[src/rtl/fetch_ras_if.sv]
`default_nettype none
// ==========================================================================
// fetch_ras_if : push/pop/restore and prediction bus of the fetch RAS  (rev 1.0)
// ==========================================================================
interface fetch_ras_if #(
  parameter int LOG_RAS_ENTRIES = 4
);
  logic                       valid_push;
  logic [37:0]                push_pc38;
  logic                       valid_pop;
  logic                       valid_restore;
  logic [LOG_RAS_ENTRIES-1:0] restore_ras_idx;
  logic [LOG_RAS_ENTRIES:0]   restore_ras_cnt;
  logic                       ret_valid;
  logic [37:0]                ret_pc38;
  logic [LOG_RAS_ENTRIES-1:0] ras_idx;
  logic [LOG_RAS_ENTRIES:0]   ras_cnt;

  modport master (
    output valid_push, push_pc38, valid_pop,
    output valid_restore, restore_ras_idx, restore_ras_cnt,
    input  ret_valid, ret_pc38, ras_idx, ras_cnt
  );

  modport slave (
    input  valid_push, push_pc38, valid_pop,
    input  valid_restore, restore_ras_idx, restore_ras_cnt,
    output ret_valid, ret_pc38, ras_idx, ras_cnt
  );
endinterface
`default_nettype wire

[src/rtl/fetch_ras.sv]
`default_nettype none
// ==========================================================================
// fetch_ras : circular return address stack with BCB checkpoint restore  (rev 1.0)
// ==========================================================================
module fetch_ras #(
  parameter int RAS_ENTRIES     = 16,
  parameter int LOG_RAS_ENTRIES = 4
) (
  input  wire logic     CLK,
  input  wire logic     nRST,
  fetch_ras_if.slave    ras
);
  localparam logic [37:0]                c_init_pc38 = 38'h0;
  localparam logic [LOG_RAS_ENTRIES-1:0] c_idx_one   = LOG_RAS_ENTRIES'(1);
  localparam logic [LOG_RAS_ENTRIES:0]   c_cnt_one   = (LOG_RAS_ENTRIES+1)'(1);
  localparam logic [LOG_RAS_ENTRIES:0]   c_cnt_zero  = '0;
  localparam logic [LOG_RAS_ENTRIES:0]   c_cnt_max   = (LOG_RAS_ENTRIES+1)'(RAS_ENTRIES);

  logic [37:0]                r_array [RAS_ENTRIES];
  logic [LOG_RAS_ENTRIES-1:0] r_sp;
  logic [LOG_RAS_ENTRIES:0]   r_cnt;

  logic [LOG_RAS_ENTRIES-1:0] w_sp_m1;
  logic [LOG_RAS_ENTRIES-1:0] w_sp_next;
  logic [LOG_RAS_ENTRIES:0]   w_cnt_next;
  logic                       w_wr_en;
  logic [LOG_RAS_ENTRIES-1:0] w_wr_idx;
  logic                       w_nonempty;

  assign w_sp_m1    = r_sp - c_idx_one;
  assign w_nonempty = (r_cnt != c_cnt_zero);

  // Restore wins over everything; a push+pop on a non-empty stack replaces the top in place.
  always_comb begin
    w_sp_next  = r_sp;
    w_cnt_next = r_cnt;
    w_wr_en    = 1'b0;
    w_wr_idx   = r_sp;
    if (ras.valid_restore) begin
      w_sp_next  = ras.restore_ras_idx;
      w_cnt_next = ras.restore_ras_cnt;
    end else if (ras.valid_push && ras.valid_pop && w_nonempty) begin
      w_wr_en  = 1'b1;
      w_wr_idx = w_sp_m1;
    end else if (ras.valid_push) begin
      w_wr_en    = 1'b1;
      w_wr_idx   = r_sp;
      w_sp_next  = r_sp + c_idx_one;
      w_cnt_next = (r_cnt == c_cnt_max) ? r_cnt : r_cnt + c_cnt_one;
    end else if (ras.valid_pop && w_nonempty) begin
      w_sp_next  = w_sp_m1;
      w_cnt_next = r_cnt - c_cnt_one;
    end
  end

  always_ff @(posedge CLK or negedge nRST) begin
    if (!nRST) begin
      r_sp  <= '0;
      r_cnt <= '0;
    end else begin
      r_sp  <= w_sp_next;
      r_cnt <= w_cnt_next;
    end
  end

  always_ff @(posedge CLK or negedge nRST) begin
    if (!nRST) begin
      for (int i = 0; i < RAS_ENTRIES; i++) begin
        r_array[i] <= c_init_pc38;
      end
    end else if (w_wr_en) begin
      r_array[w_wr_idx] <= ras.push_pc38;
    end
  end

  assign ras.ret_pc38  = r_array[w_sp_m1];
  assign ras.ret_valid = w_nonempty;
  assign ras.ras_idx   = r_sp;
  assign ras.ras_cnt   = r_cnt;
endmodule
`default_nettype wire

[src/flat_wrapper.sv]
// flat-port wrapper written by rule: the top's interface ports become plain ports
module fetch_ras_flat 
#(
  parameter int RAS_ENTRIES     = 16,
  parameter int LOG_RAS_ENTRIES = 4
)
  (CLK, nRST, ras_valid_push, ras_push_pc38, ras_valid_pop, ras_valid_restore, ras_restore_ras_idx, ras_restore_ras_cnt, ras_ret_valid, ras_ret_pc38, ras_ras_idx, ras_ras_cnt);
  fetch_ras_if #(.LOG_RAS_ENTRIES(LOG_RAS_ENTRIES)) ras_i ();
  input  wire logic CLK;
  input  wire logic nRST;
  input wire logic [$bits(ras_i.valid_push)-1:0] ras_valid_push;
  input wire logic [$bits(ras_i.push_pc38)-1:0] ras_push_pc38;
  input wire logic [$bits(ras_i.valid_pop)-1:0] ras_valid_pop;
  input wire logic [$bits(ras_i.valid_restore)-1:0] ras_valid_restore;
  input wire logic [$bits(ras_i.restore_ras_idx)-1:0] ras_restore_ras_idx;
  input wire logic [$bits(ras_i.restore_ras_cnt)-1:0] ras_restore_ras_cnt;
  output wire logic [$bits(ras_i.ret_valid)-1:0] ras_ret_valid;
  output wire logic [$bits(ras_i.ret_pc38)-1:0] ras_ret_pc38;
  output wire logic [$bits(ras_i.ras_idx)-1:0] ras_ras_idx;
  output wire logic [$bits(ras_i.ras_cnt)-1:0] ras_ras_cnt;
  assign ras_i.valid_push = ras_valid_push;
  assign ras_i.push_pc38 = ras_push_pc38;
  assign ras_i.valid_pop = ras_valid_pop;
  assign ras_i.valid_restore = ras_valid_restore;
  assign ras_i.restore_ras_idx = ras_restore_ras_idx;
  assign ras_i.restore_ras_cnt = ras_restore_ras_cnt;
  assign ras_ret_valid = ras_i.ret_valid;
  assign ras_ret_pc38 = ras_i.ret_pc38;
  assign ras_ras_idx = ras_i.ras_idx;
  assign ras_ras_cnt = ras_i.ras_cnt;
  fetch_ras #(.RAS_ENTRIES(RAS_ENTRIES), .LOG_RAS_ENTRIES(LOG_RAS_ENTRIES)) u_core (.CLK(CLK), .nRST(nRST), .ras(ras_i));
endmodule
[config.mk]
export PLATFORM = ihp-sg13g2
export DESIGN_NAME = fetch_ras_flat
export DESIGN_NICKNAME = d
export VERILOG_FILES = /design/src/rtl/fetch_ras_if.sv /design/src/rtl/fetch_ras.sv /design/src/flat_wrapper.sv
export SDC_FILE = /design/constraint.sdc
export NUM_CORES = 1
export LEC_CHECK = 0
export BUFFER_PORTS_ARGS = -buffer_cell sg13g2_buf_2
export CAP_MARGIN = 20
export CORE_MARGIN = 25
export CORE_UTILIZATION = 55
export CTS_CLUSTER_DIAMETER = 30
export DETAILED_ROUTE_END_ITERATION = 10
export HOLD_SLACK_MARGIN = 0.1
export PLACE_DENSITY = 0.78
export SETUP_SLACK_MARGIN = 0.4
export SYNTH_ARGS = -nofsm -noshare
export SYNTH_HDL_FRONTEND = slang
export SYNTH_SLANG_ARGS = --single-unit
[constraint.sdc]
create_clock -name CLK -period 1.55 [get_ports CLK]
set_clock_uncertainty 0.05 [all_clocks]
set_input_delay 0.2325 -clock CLK [delete_from_list [all_inputs] [get_ports CLK]]
set_output_delay 0.2325 -clock CLK [all_outputs]
set_load 0.1 [all_outputs]
==> flow_metrics.tcl, run 1 <==
set metrics [dict create \
    wirelength_um 171500 \
    routed-wl-metal4_um 24380 \
    cts-buffers-inserted 205 \
    synthCells 2182 \
    drt-wirelength-per-cell_um 55.95 \
    p_comb_share_pct 23.9 \
    fin_ws_ns -0.7250 \
    synth_common_cells "mux2_1 (669), dfrbpq_1 (617), buf_1 (145), o21ai_1 (144), a22oi_1 (89)" \
    clockBufferDepth 4 \
    synth_nets 2234 \
    finalCritPeriodShare_pct 146.8 \
    cts.clk_slew.worst_paths_ns 0.02 \
    min_path_type "in -> async" \
    fin_crit_ns 2.275 \
    arrival_ns 1.99 \
    ant_nets 0 \
    drv_fanout 1 \
    finalSetupTns_ns -280.41 \
    crit_required_ns 1.27 \
    final_area_um2 76880 \
    hold_violations 0 \
    clock-root-buffer "buf_16" \
    drive_gt1_share_pct 28.38 \
    avgSynthCellArea_um2 24.51 \
    yosysWarnings 1 \
    rows 82 \
    yosysMostFrequentCell "mux2_1" \
    first_iter_violations 3106 \
    worstReg2RegEnd "u_core.r_array[563]$_DFFE_PN0P_" \
    swShare_pct 25.31 \
    setup_viol 656 \
    synth_top_area_cell "dfrbpq_1" \
    portBuffers 99 \
    wl_metal2_um 82060 \
    grt_max_degree 17 \
    switching_power_mw 21.56 \
    initial_utilization_pct 55.46 \
    cts_sinks 617 \
    antenna_found_initial 0 \
    p_leak_nw 2326 \
    dieArea_um2 130900 \
    crit_fanout 8 \
    dp_slack_ns -0.5152 \
    clk_latency_ns 0.41 \
    gr-total-overflow 0 \
    syn_to_final_growth_pct 43.78 \
    avgViaCountPerCell 8.317 \
    synth_area_leaders "dfrbpq_1 (57%), mux2_1 (23%), mux4_1 (5.8%)" \
    crit_path_end_kind "output port" \
    wl_metal3_um 64670 \
    rr_startpoint "u_core.ras.ras_cnt[3]$_DFFE_PN0P_" \
    nets 3004 \
    reg2reg_depth 14 \
    synthDistinctLibCells 32 \
    grt_pass1_wl_um 220800 \
    status "complete, but fails checks" \
    vdd_drop_max_mv 12.81 \
    syn_area_um2 53470 \
    ioPinCount 100 \
    grt_pass1_vias 24163 \
    die_height_um 361.8 \
    p_int_mw 63.62 \
    rsz0062_at_grt "yes" \
    first_pass_iters 5 \
    synth_comb_area_leader "multiplexers" \
    dp_hpwl_um 84290 \
    power_frac_seq_pct 40.9 \
    num_antenna_cells 0 \
    synth-simple-area-share_pct 3.706 \
    synth_seq_cells 617 \
    violations "max-fanout violations, negative setup slack" \
    cts_max_level 5 \
    drc 0 \
    cap_violations 0 \
    critPathKind "reg -> out" \
    ys_dominant_reg_cell "dfrbpq_1" \
    fmax_mhz 439.6 \
    finalPower_mw 85.18 \
    coreArea_um2 96410 \
    tritoncts "done" \
    placed_area_um2 60730 \
    worst_slew_pin_slew_ns 0.3357 \
    p_per_area_nw_per_um2 1108 \
    start_kind "register" \
    die_w_um 361.8 \
    synth_seq_area_share_pct 56.53 \
    synth_compound_area_share_pct 5.274 \
    ff2ff_setup_slack_ns -0.53 \
    grt_usage_pct 14.92 \
    routabilityCongestion 0.5037 \
    num_tap_cells 0 \
    synth_xor_xnor_area_share_pct 0.2443 \
    vias 25501 \
    yosysTopAreaCellShare_pct 56.53 \
    power_frac_clock_pct 35.3 \
    slew-limit-headroom_pct 86.61 \
    synthMuxAreaShare_pct 28.55 \
    slew_violations 0 \
]
==> timing repair <==
| item | in CTS | in global routing |
|---|---|---|
| pin swaps | 56 | 65 |
| setup buffers | 52 | 55 |
| setup endpoints to repair | 665 | 665 |
| hold buffers | 42 | 0 |
| gates resized for setup | 217 | 133 |
| hold endpoints to repair | 168 | 0 |
==> kinds of logic (layout without fill, tap and decap cells) <==
logic type,count (synthesis),count (layout)
muxes,751,751
DFF,617,617
AOI/OAI and AO/OA,289,289
buffers and inverters,285,1169
and+or+nand+nor,231,231
xor gates and xnor gates,9,9
==> metal layers <==
layer   track usage, %  vias to the layer above  share of wire [%]
Metal4           2.962                       66                 14
Metal2           37.90                    12846                 48
Metal3           20.84                     2447                 38
Metal1               -                    10142                  -
Metal5               0                        -               0.24
==> power groups by stage <==
| stage | Combinational, mW | Sequential (mW) | Clock, mW |
|---|---|---|---|
| 2_1_floorplan | 10.9 | 33.0 | 0 |
| 3_3_place_gp | 16.7 | 33.6 | 0 |
| 3_5_place_dp | 17.0 | 33.9 | 0 |
| 4_1_cts | 18.3 | 34.0 | 29.3 |
| 5_1_grt | 21.0 | 35.1 | 30.6 |
| 6_report | 20.3 | 34.8 | 30.0 |
==> flip-flops by register name, indices dropped and copies added, names as in the netlist <==
name,flops
u_core.ras.ras_idx,4
u_core.ras.ras_cnt,5
u_core.r_array,608
==> cells in the final DEF, fill, tap and decap left out, drive strengths merged <==
master / netlist / layout
a21o: 2 / 2
inv: 39 / 116
nand2: 54 / 54
or4: 1 / 1
xnor2: 8 / 8
nor2b: 22 / 22
mux4: 82 / 82
dlygate4sd3: 0 / 42
mux2: 669 / 669
o21ai: 144 / 144
or2: 7 / 7
buf: 246 / 1011
a21oi: 48 / 48
xor2: 1 / 1
or3: 2 / 2
a221oi: 6 / 6
dfrbpq: 617 / 617
nor3: 9 / 9
a22oi: 89 / 89
and4: 1 / 1
nand3b: 1 / 1
nand2b: 51 / 51
nor2: 51 / 51
nand4: 2 / 2
nand3: 16 / 16
and2: 14 / 14
==> how the worst max path moves through the flow <==
stage	from	to	slack, ns
global route	u_core.ras.ras_idx[0]$_DFFE_PN0P_	ras_ret_pc38[17]	-0.80
finish	u_core.ras.ras_idx[0]$_DFFE_PN0P_	ras_ret_pc38[17]	-0.72
global placement	u_core.ras.ras_cnt[2]$_DFFE_PN0P_	u_core.r_array[391]$_DFFE_PN0P_	-0.46
floorplan	u_core.ras.ras_idx[1]$_DFFE_PN0P_	ras_ret_pc38[27]	-0.49
detailed placement	u_core.ras.ras_cnt[3]$_DFFE_PN0P_	u_core.r_array[267]$_DFFE_PN0P_	-0.52
CTS	u_core.ras.ras_idx[0]$_DFFE_PN0P_	ras_ret_pc38[26]	-0.58
==> metrics by stage <==
stage                     util [%]  cells  hold slack [ns]
final                        79.74   3066           0.1696
after detailed placement     62.99   2596           0.2572
after CTS                    77.92   3011           0.1221
after global routing         79.74   3066           0.1443
after global placement       62.98   2595           0.2563
after floorplan                  -   2182           0.2467
==> worst max-delay path, cell delays in order (launching register included) <==
cell      delay [ns]
dfrbpq_2        0.20
buf_8           0.10
buf_1           0.08
nor2_2          0.07
buf_8           0.11
nand2b_1        0.06
o21ai_1         0.10
a22oi_1         0.23
nand2_2         0.10
o21ai_1         0.25
buf_2           0.17
buf_16          0.10
==> cell type report <==
type	instances	area, µm²
inverters	39	214.1
repair buffers	809	15010
flip-flops and latches	617	30240
fillers	2531	19530
clock inverters	77	542.5
clock buffers	244	10390
multi-input cells	1280	20480
No activity file was read; power rests on OpenSTA's default activity.
==> run 2: changes to the inputs <==
CORE_MARGIN = default   (was 25)
==> flow_metrics.tcl, run 2 (same netlist as run 1, synthesis figures left out) <==
set metrics [dict create \
    status "complete, but fails checks" \
    violations "max-fanout violations, negative setup slack" \
    grt_pass1_vias 23051 \
    slew-limit-headroom_pct 84.24 \
    clockBufferDepth 4 \
    dieArea_um2 120300 \
    top_register "u_core.r_array" \
    worst_slew_pin_slew_ns 0.3952 \
    vias 24574 \
    coreArea_um2 96560 \
    crit_path_end "u_core.r_array[188]$_DFFE_PN0P_" \
    die_height_um 346.8 \
    syn_to_final_growth_pct 42.36 \
    nets 3060 \
    reg2reg_depth 20 \
    initial_utilization_pct 55.38 \
    final_core_util_pct 78.84 \
    rsz0062_at_grt "yes" \
    finalCritPeriodShare_pct 146.5 \
    dr.max_layer_used "Metal5" \
    crit_path_start "u_core.ras.ras_idx[0]$_DFFE_PN0P_" \
    fin_crit_ns 2.271 \
    placed_area_um2 60810 \
    antenna_found_initial 0 \
    min_path_type "in -> async" \
    first_pass_iters 5 \
    cts-buffers-inserted 201 \
    setup_viol 657 \
    clock-root-buffer "buf_16" \
    cap_violations 0 \
    die_w_um 346.8 \
    arrival_ns 2.49 \
    final_area_um2 76130 \
    ioPinCount 100 \
    crit_path_end_kind "register" \
    critPathKind "reg -> reg" \
    cts_max_level 5 \
    p_leak_nw 2344 \
    crit_fanout 8 \
    grt_max_degree 17 \
    clk_latency_ns 0.40 \
    num_tap_cells 0 \
    wl_metal3_um 56910 \
    cts.clk_slew.worst_paths_ns 0.02 \
    portBuffers 99 \
    ff2ff_setup_slack_ns -0.72 \
    drv_fanout 1 \
    drc 0 \
    drt-wirelength-per-cell_um 50.23 \
    fmax_mhz 440.4 \
    avgViaCountPerCell 7.879 \
    routed-wl-metal4_um 20170 \
    rows 82 \
    dp_hpwl_um 82190 \
    routabilityCongestion 0.5077 \
    layout_commonest_cell "mux2_1" \
    p_per_area_nw_per_um2 1094 \
    cts_sinks 617 \
    wirelength_um 156700 \
    first_iter_violations 2505 \
    hold_violations 0 \
    worstReg2RegEnd "u_core.r_array[188]$_DFFE_PN0P_" \
    final_cell_mix "mux2_1 (665), dfrbpq_1 (608), buf_1 (348)" \
    num_antenna_cells 0 \
    grt_usage_pct 14.27 \
    fin_ws_ns -0.7209 \
    gr-total-overflow 0 \
    drive_gt1_share_pct 27.00 \
    grt_pass1_wl_um 197400 \
    start_kind "register" \
    vdd_drop_max_mv 43.13 \
    slew_violations 0 \
    wl_metal2_um 79100 \
    largest_reg_flops 608 \
    crit_required_ns 1.77 \
    rr_startpoint "u_core.ras.ras_idx[0]$_DFFE_PN0P_" \
    tritoncts "done" \
    ant_nets 0 \
]
run 2: changes by cell type in the layout (fill, tap and decap cells not counted), moves of 4 or more:
cell,previous run,this run
buf_1,280,348
buf_16,363,334
buf_2,140,152
inv_1,69,77
buf_4,47,40
dlygate4sd3_1,42,46
inv_2,36,32
run 2: worst min path at each step:
stage	cells after the start	start	to
2_1_floorplan	1	u_core.r_array[364]$_DFFE_PN0P_	u_core.r_array[364]$_DFFE_PN0P_
3_3_place_gp	1	u_core.r_array[73]$_DFFE_PN0P_	u_core.r_array[73]$_DFFE_PN0P_
3_5_place_dp	1	u_core.r_array[364]$_DFFE_PN0P_	u_core.r_array[364]$_DFFE_PN0P_
4_1_cts	4	ras_valid_restore	u_core.ras.ras_cnt[0]$_DFFE_PN0P_
5_1_grt	3	nRST	u_core.r_array[375]$_DFFE_PN0P_
6_report	3	nRST	u_core.r_array[375]$_DFFE_PN0P_
run 2: metrics by stage:
step                hold slack, ns  worst slack, ns  total power [mW]  instances  setup TNS, ns
finish                      0.1643          -0.7209             83.26       3119        -255.14
global placement            0.2561          -0.3205             50.31       2606        -145.23
global route                0.1240          -0.8195             84.93       3119        -302.99
floorplan                   0.2467          -0.4946             43.92       2182        -156.72
detailed placement          0.2572          -0.3498             51.01       2608        -150.40
CTS                         0.1017          -0.5974             80.43       3003        -144.07
run 2: layout make-up:
class / count / area [µm²]
clock buffers: 230 / 9965
clock inverters: 84 / 584.2
fillers: 2645 / 20430
inverters: 39 / 219.5
multi-input cells: 1280 / 20470
flip-flops and latches: 617 / 30240
repair buffers: 869 / 14640
run 2: what timing repair did:
item	CTS	global route
hold endpoints to repair	116	0
setup endpoints to repair	665	665
setup buffers	35	116
resized for setup	108	186
hold buffers	46	0
pin swaps	39	73
run 2: metal layers:
metal / track usage (%) / up-vias
Metal5: 0 / -
Metal4: 1.775 / 55
Metal3: 19.54 / 2028
Metal2: 37.82 / 12264
Metal1: - / 10227
run 2: worst max-delay path, stage by stage, from the launching register on:
cell	delay (ns)
dfrbpq_2	0.21
buf_8	0.10
nor2_2	0.10
buf_1	0.11
buf_8	0.08
nand2_2	0.07
buf_1	0.08
buf_1	0.06
buf_1	0.06
buf_1	0.07
buf_1	0.08
buf_1	0.08
buf_1	0.07
buf_1	0.07
buf_1	0.07
nor2_1	0.08
a21oi_1	0.08
nor3_2	0.18
buf_8	0.14
buf_8	0.10
mux2_1	0.17
run 2: power by group:
part	internal, mW	total [mW]	switching, mW
logic	10.7	19.8	9.18
registers	31.3	34.6	3.31
clock network	20.8	28.8	8.05
total	62.7	83.3	20.5
==> run 3: changes to the inputs <==
CORE_UTILIZATION = 30   (was 55)
PLACE_DENSITY = default   (was 0.78)
==> flow_metrics.tcl, run 3 (same netlist as run 1, synthesis figures left out) <==
set metrics [dict create \
    coreArea_um2 177000 \
    cap_violations 0 \
    drv_fanout 1 \
    wl_metal3_um 57120 \
    setup_viol 647 \
    first_pass_iters 5 \
    clockBufferDepth 4 \
    rsz0062_at_grt "yes" \
    worst_slew_pin_slew_ns 0.2815 \
    status "complete, but fails checks" \
    initial_utilization_pct 30.21 \
    first_iter_violations 1110 \
    cts-buffers-inserted 216 \
    grt_pass1_vias 22012 \
    finalSetupTns_ns -123.97 \
    drc 0 \
    fmax_mhz 471.9 \
    tritoncts "done" \
    clk_latency_ns 0.40 \
    vdd_drop_max_mv 15.49 \
    start_kind "register" \
    switching_power_mw 18.10 \
    drive_gt1_share_pct 27.74 \
    portBuffers 99 \
    nets 3050 \
    n_fill_cell 9496 \
    finalCritPeriodShare_pct 136.7 \
    power_frac_seq_pct 40.9 \
    routabilityCongestion 0.4671 \
    layout_commonest_cell "mux2_1" \
    fin_crit_ns 2.119 \
    dp_hpwl_um 87290 \
    gr-total-overflow 0 \
    fin_ws_ns -0.5692 \
    antenna_found_initial 0 \
    min_path_type "in -> reg" \
    largest_reg_flops 608 \
    ff2ff_setup_slack_ns -0.25 \
    p_per_area_nw_per_um2 1060 \
    top_register "u_core.r_array" \
    grt_max_degree 17 \
    p_comb_share_pct 22.9 \
    wl_metal2_um 63940 \
    ioPinCount 100 \
    ant_nets 0 \
    routed-wl-metal4_um 3200 \
    syn_to_final_growth_pct 45.48 \
    vias 20566 \
    power_frac_clock_pct 36.2 \
    clock-root-buffer "buf_16" \
    slew_violations 0 \
    rows 111 \
    cts_max_level 5 \
    num_tap_cells 0 \
    arrival_ns 1.84 \
    die_w_um 457.2 \
    swShare_pct 21.94 \
    dieArea_um2 209000 \
    hold-worst-slack_ns 0.1742 \
    die_height_um 457.2 \
    grt_usage_pct 7.508 \
    crit_required_ns 1.27 \
    violations "max-fanout violations, negative setup slack" \
    p_leak_nw 7182 \
    hold_violations 0 \
    crit_path_end_kind "output port" \
    critPathKind "reg -> out" \
    grt_pass1_wl_um 179800 \
    drt-wirelength-per-cell_um 39.86 \
    p_int_mw 64.38 \
    cts.clk_slew.worst_paths_ns 0.02 \
    final_cell_mix "mux2_1 (666), dfrbpq_1 (608), buf_16 (387)" \
    avgViaCountPerCell 6.596 \
    final_core_util_pct 43.94 \
    num_antenna_cells 0 \
    crit_fanout 8 \
    placed_cells 2634 \
    instances_no_fill 3118 \
    wirelength_um 124300 \
    slew-limit-headroom_pct 88.77 \
    cts_sinks 617 \
]
==> run 3: cell types whose count changed in the layout (fill, tap and decap cells not counted), sizes merged <==
cell / delta
inv: +13
buf: -17
dlygate4sd3: +3
==> run 3: cell type report <==
type	count	area (µm²)	area share [%]
clock buffers	241	10630	13.66
clock inverters	97	647.7	0.8327
inverters	39	217.7	0.2799
multi-input cells	1280	20420	26.26
flip-flops and latches	617	30240	38.88
repair buffers	844	15630	20.09
==> run 3: metrics by stage <==
| step | setup slack (ns) | cell area, µm² | power (mW) |
|---|---|---|---|
| 2_1_floorplan | -0.4946 | 54870 | 43.92 |
| 3_3_place_gp | -0.3253 | 61460 | 51.11 |
| 3_5_place_dp | -0.3251 | 61480 | 51.30 |
| 4_1_cts | -0.5783 | 76070 | 81.80 |
| 5_1_grt | -0.6892 | 77790 | 84.90 |
| 6_report | -0.5692 | 77790 | 82.49 |
==> run 3: final timing paths <==
check | start | endpoint | cells after the start
max | u_core.ras.ras_idx[0]$_DFFE_PN0P_ | ras_ret_pc38[33] | 9
min in group asynchronous | nRST | u_core.r_array[484]$_DFFE_PN0P_ | 4
max in group asynchronous | nRST | u_core.r_array[28]$_DFFE_PN0P_ | 6
max reg2reg | u_core.ras.ras_cnt[1]$_DFFE_PN0P_ | u_core.ras.ras_idx[0]$_DFFE_PN0P_ | 14
min reg2reg | u_core.r_array[471]$_DFFE_PN0P_ | u_core.r_array[471]$_DFFE_PN0P_ | 1
min | ras_push_pc38[6] | u_core.r_array[462]$_DFFE_PN0P_ | 3
==> run 3: critical path, cell delays in order, from the launching register on <==
cell      delay, ns
dfrbpq_2       0.24
nor2_2         0.09
nand2_2        0.11
xnor2_1        0.18
buf_8          0.15
buf_1          0.12
nand2_1        0.08
o21ai_1        0.18
buf_4          0.17
buf_16         0.09
==> run 3: routing by layer <==
metal,global-route usage (%),part of all wire [%],vias to the layer above
Metal2,17.42,51,9921
Metal3,12.85,46,427
Metal1,-,-,10212
Metal5,0,0.014,-
Metal4,0.1386,2.6,6
==> run 3: power groups by stage <==
| stage | combinational [mW] | clock [mW] | sequential, mW |
|---|---|---|---|
| global route | 20.0 | 30.7 | 34.3 |
| CTS | 18.2 | 29.9 | 33.7 |
| floorplan | 10.9 | 0 | 33.0 |
| global placement | 17.4 | 0 | 33.7 |
| finish | 18.9 | 29.9 | 33.8 |
| detailed placement | 17.5 | 0 | 33.8 |
==> run 3: what timing repair did <==
action / CTS / global route
hold buffers: 49 / 0
setup buffers: 49 / 48
hold endpoints to repair: 228 / 0
pin swaps: 67 / 75
endpoints found under the setup margin: 665 / 700
gates resized for setup: 187 / 133
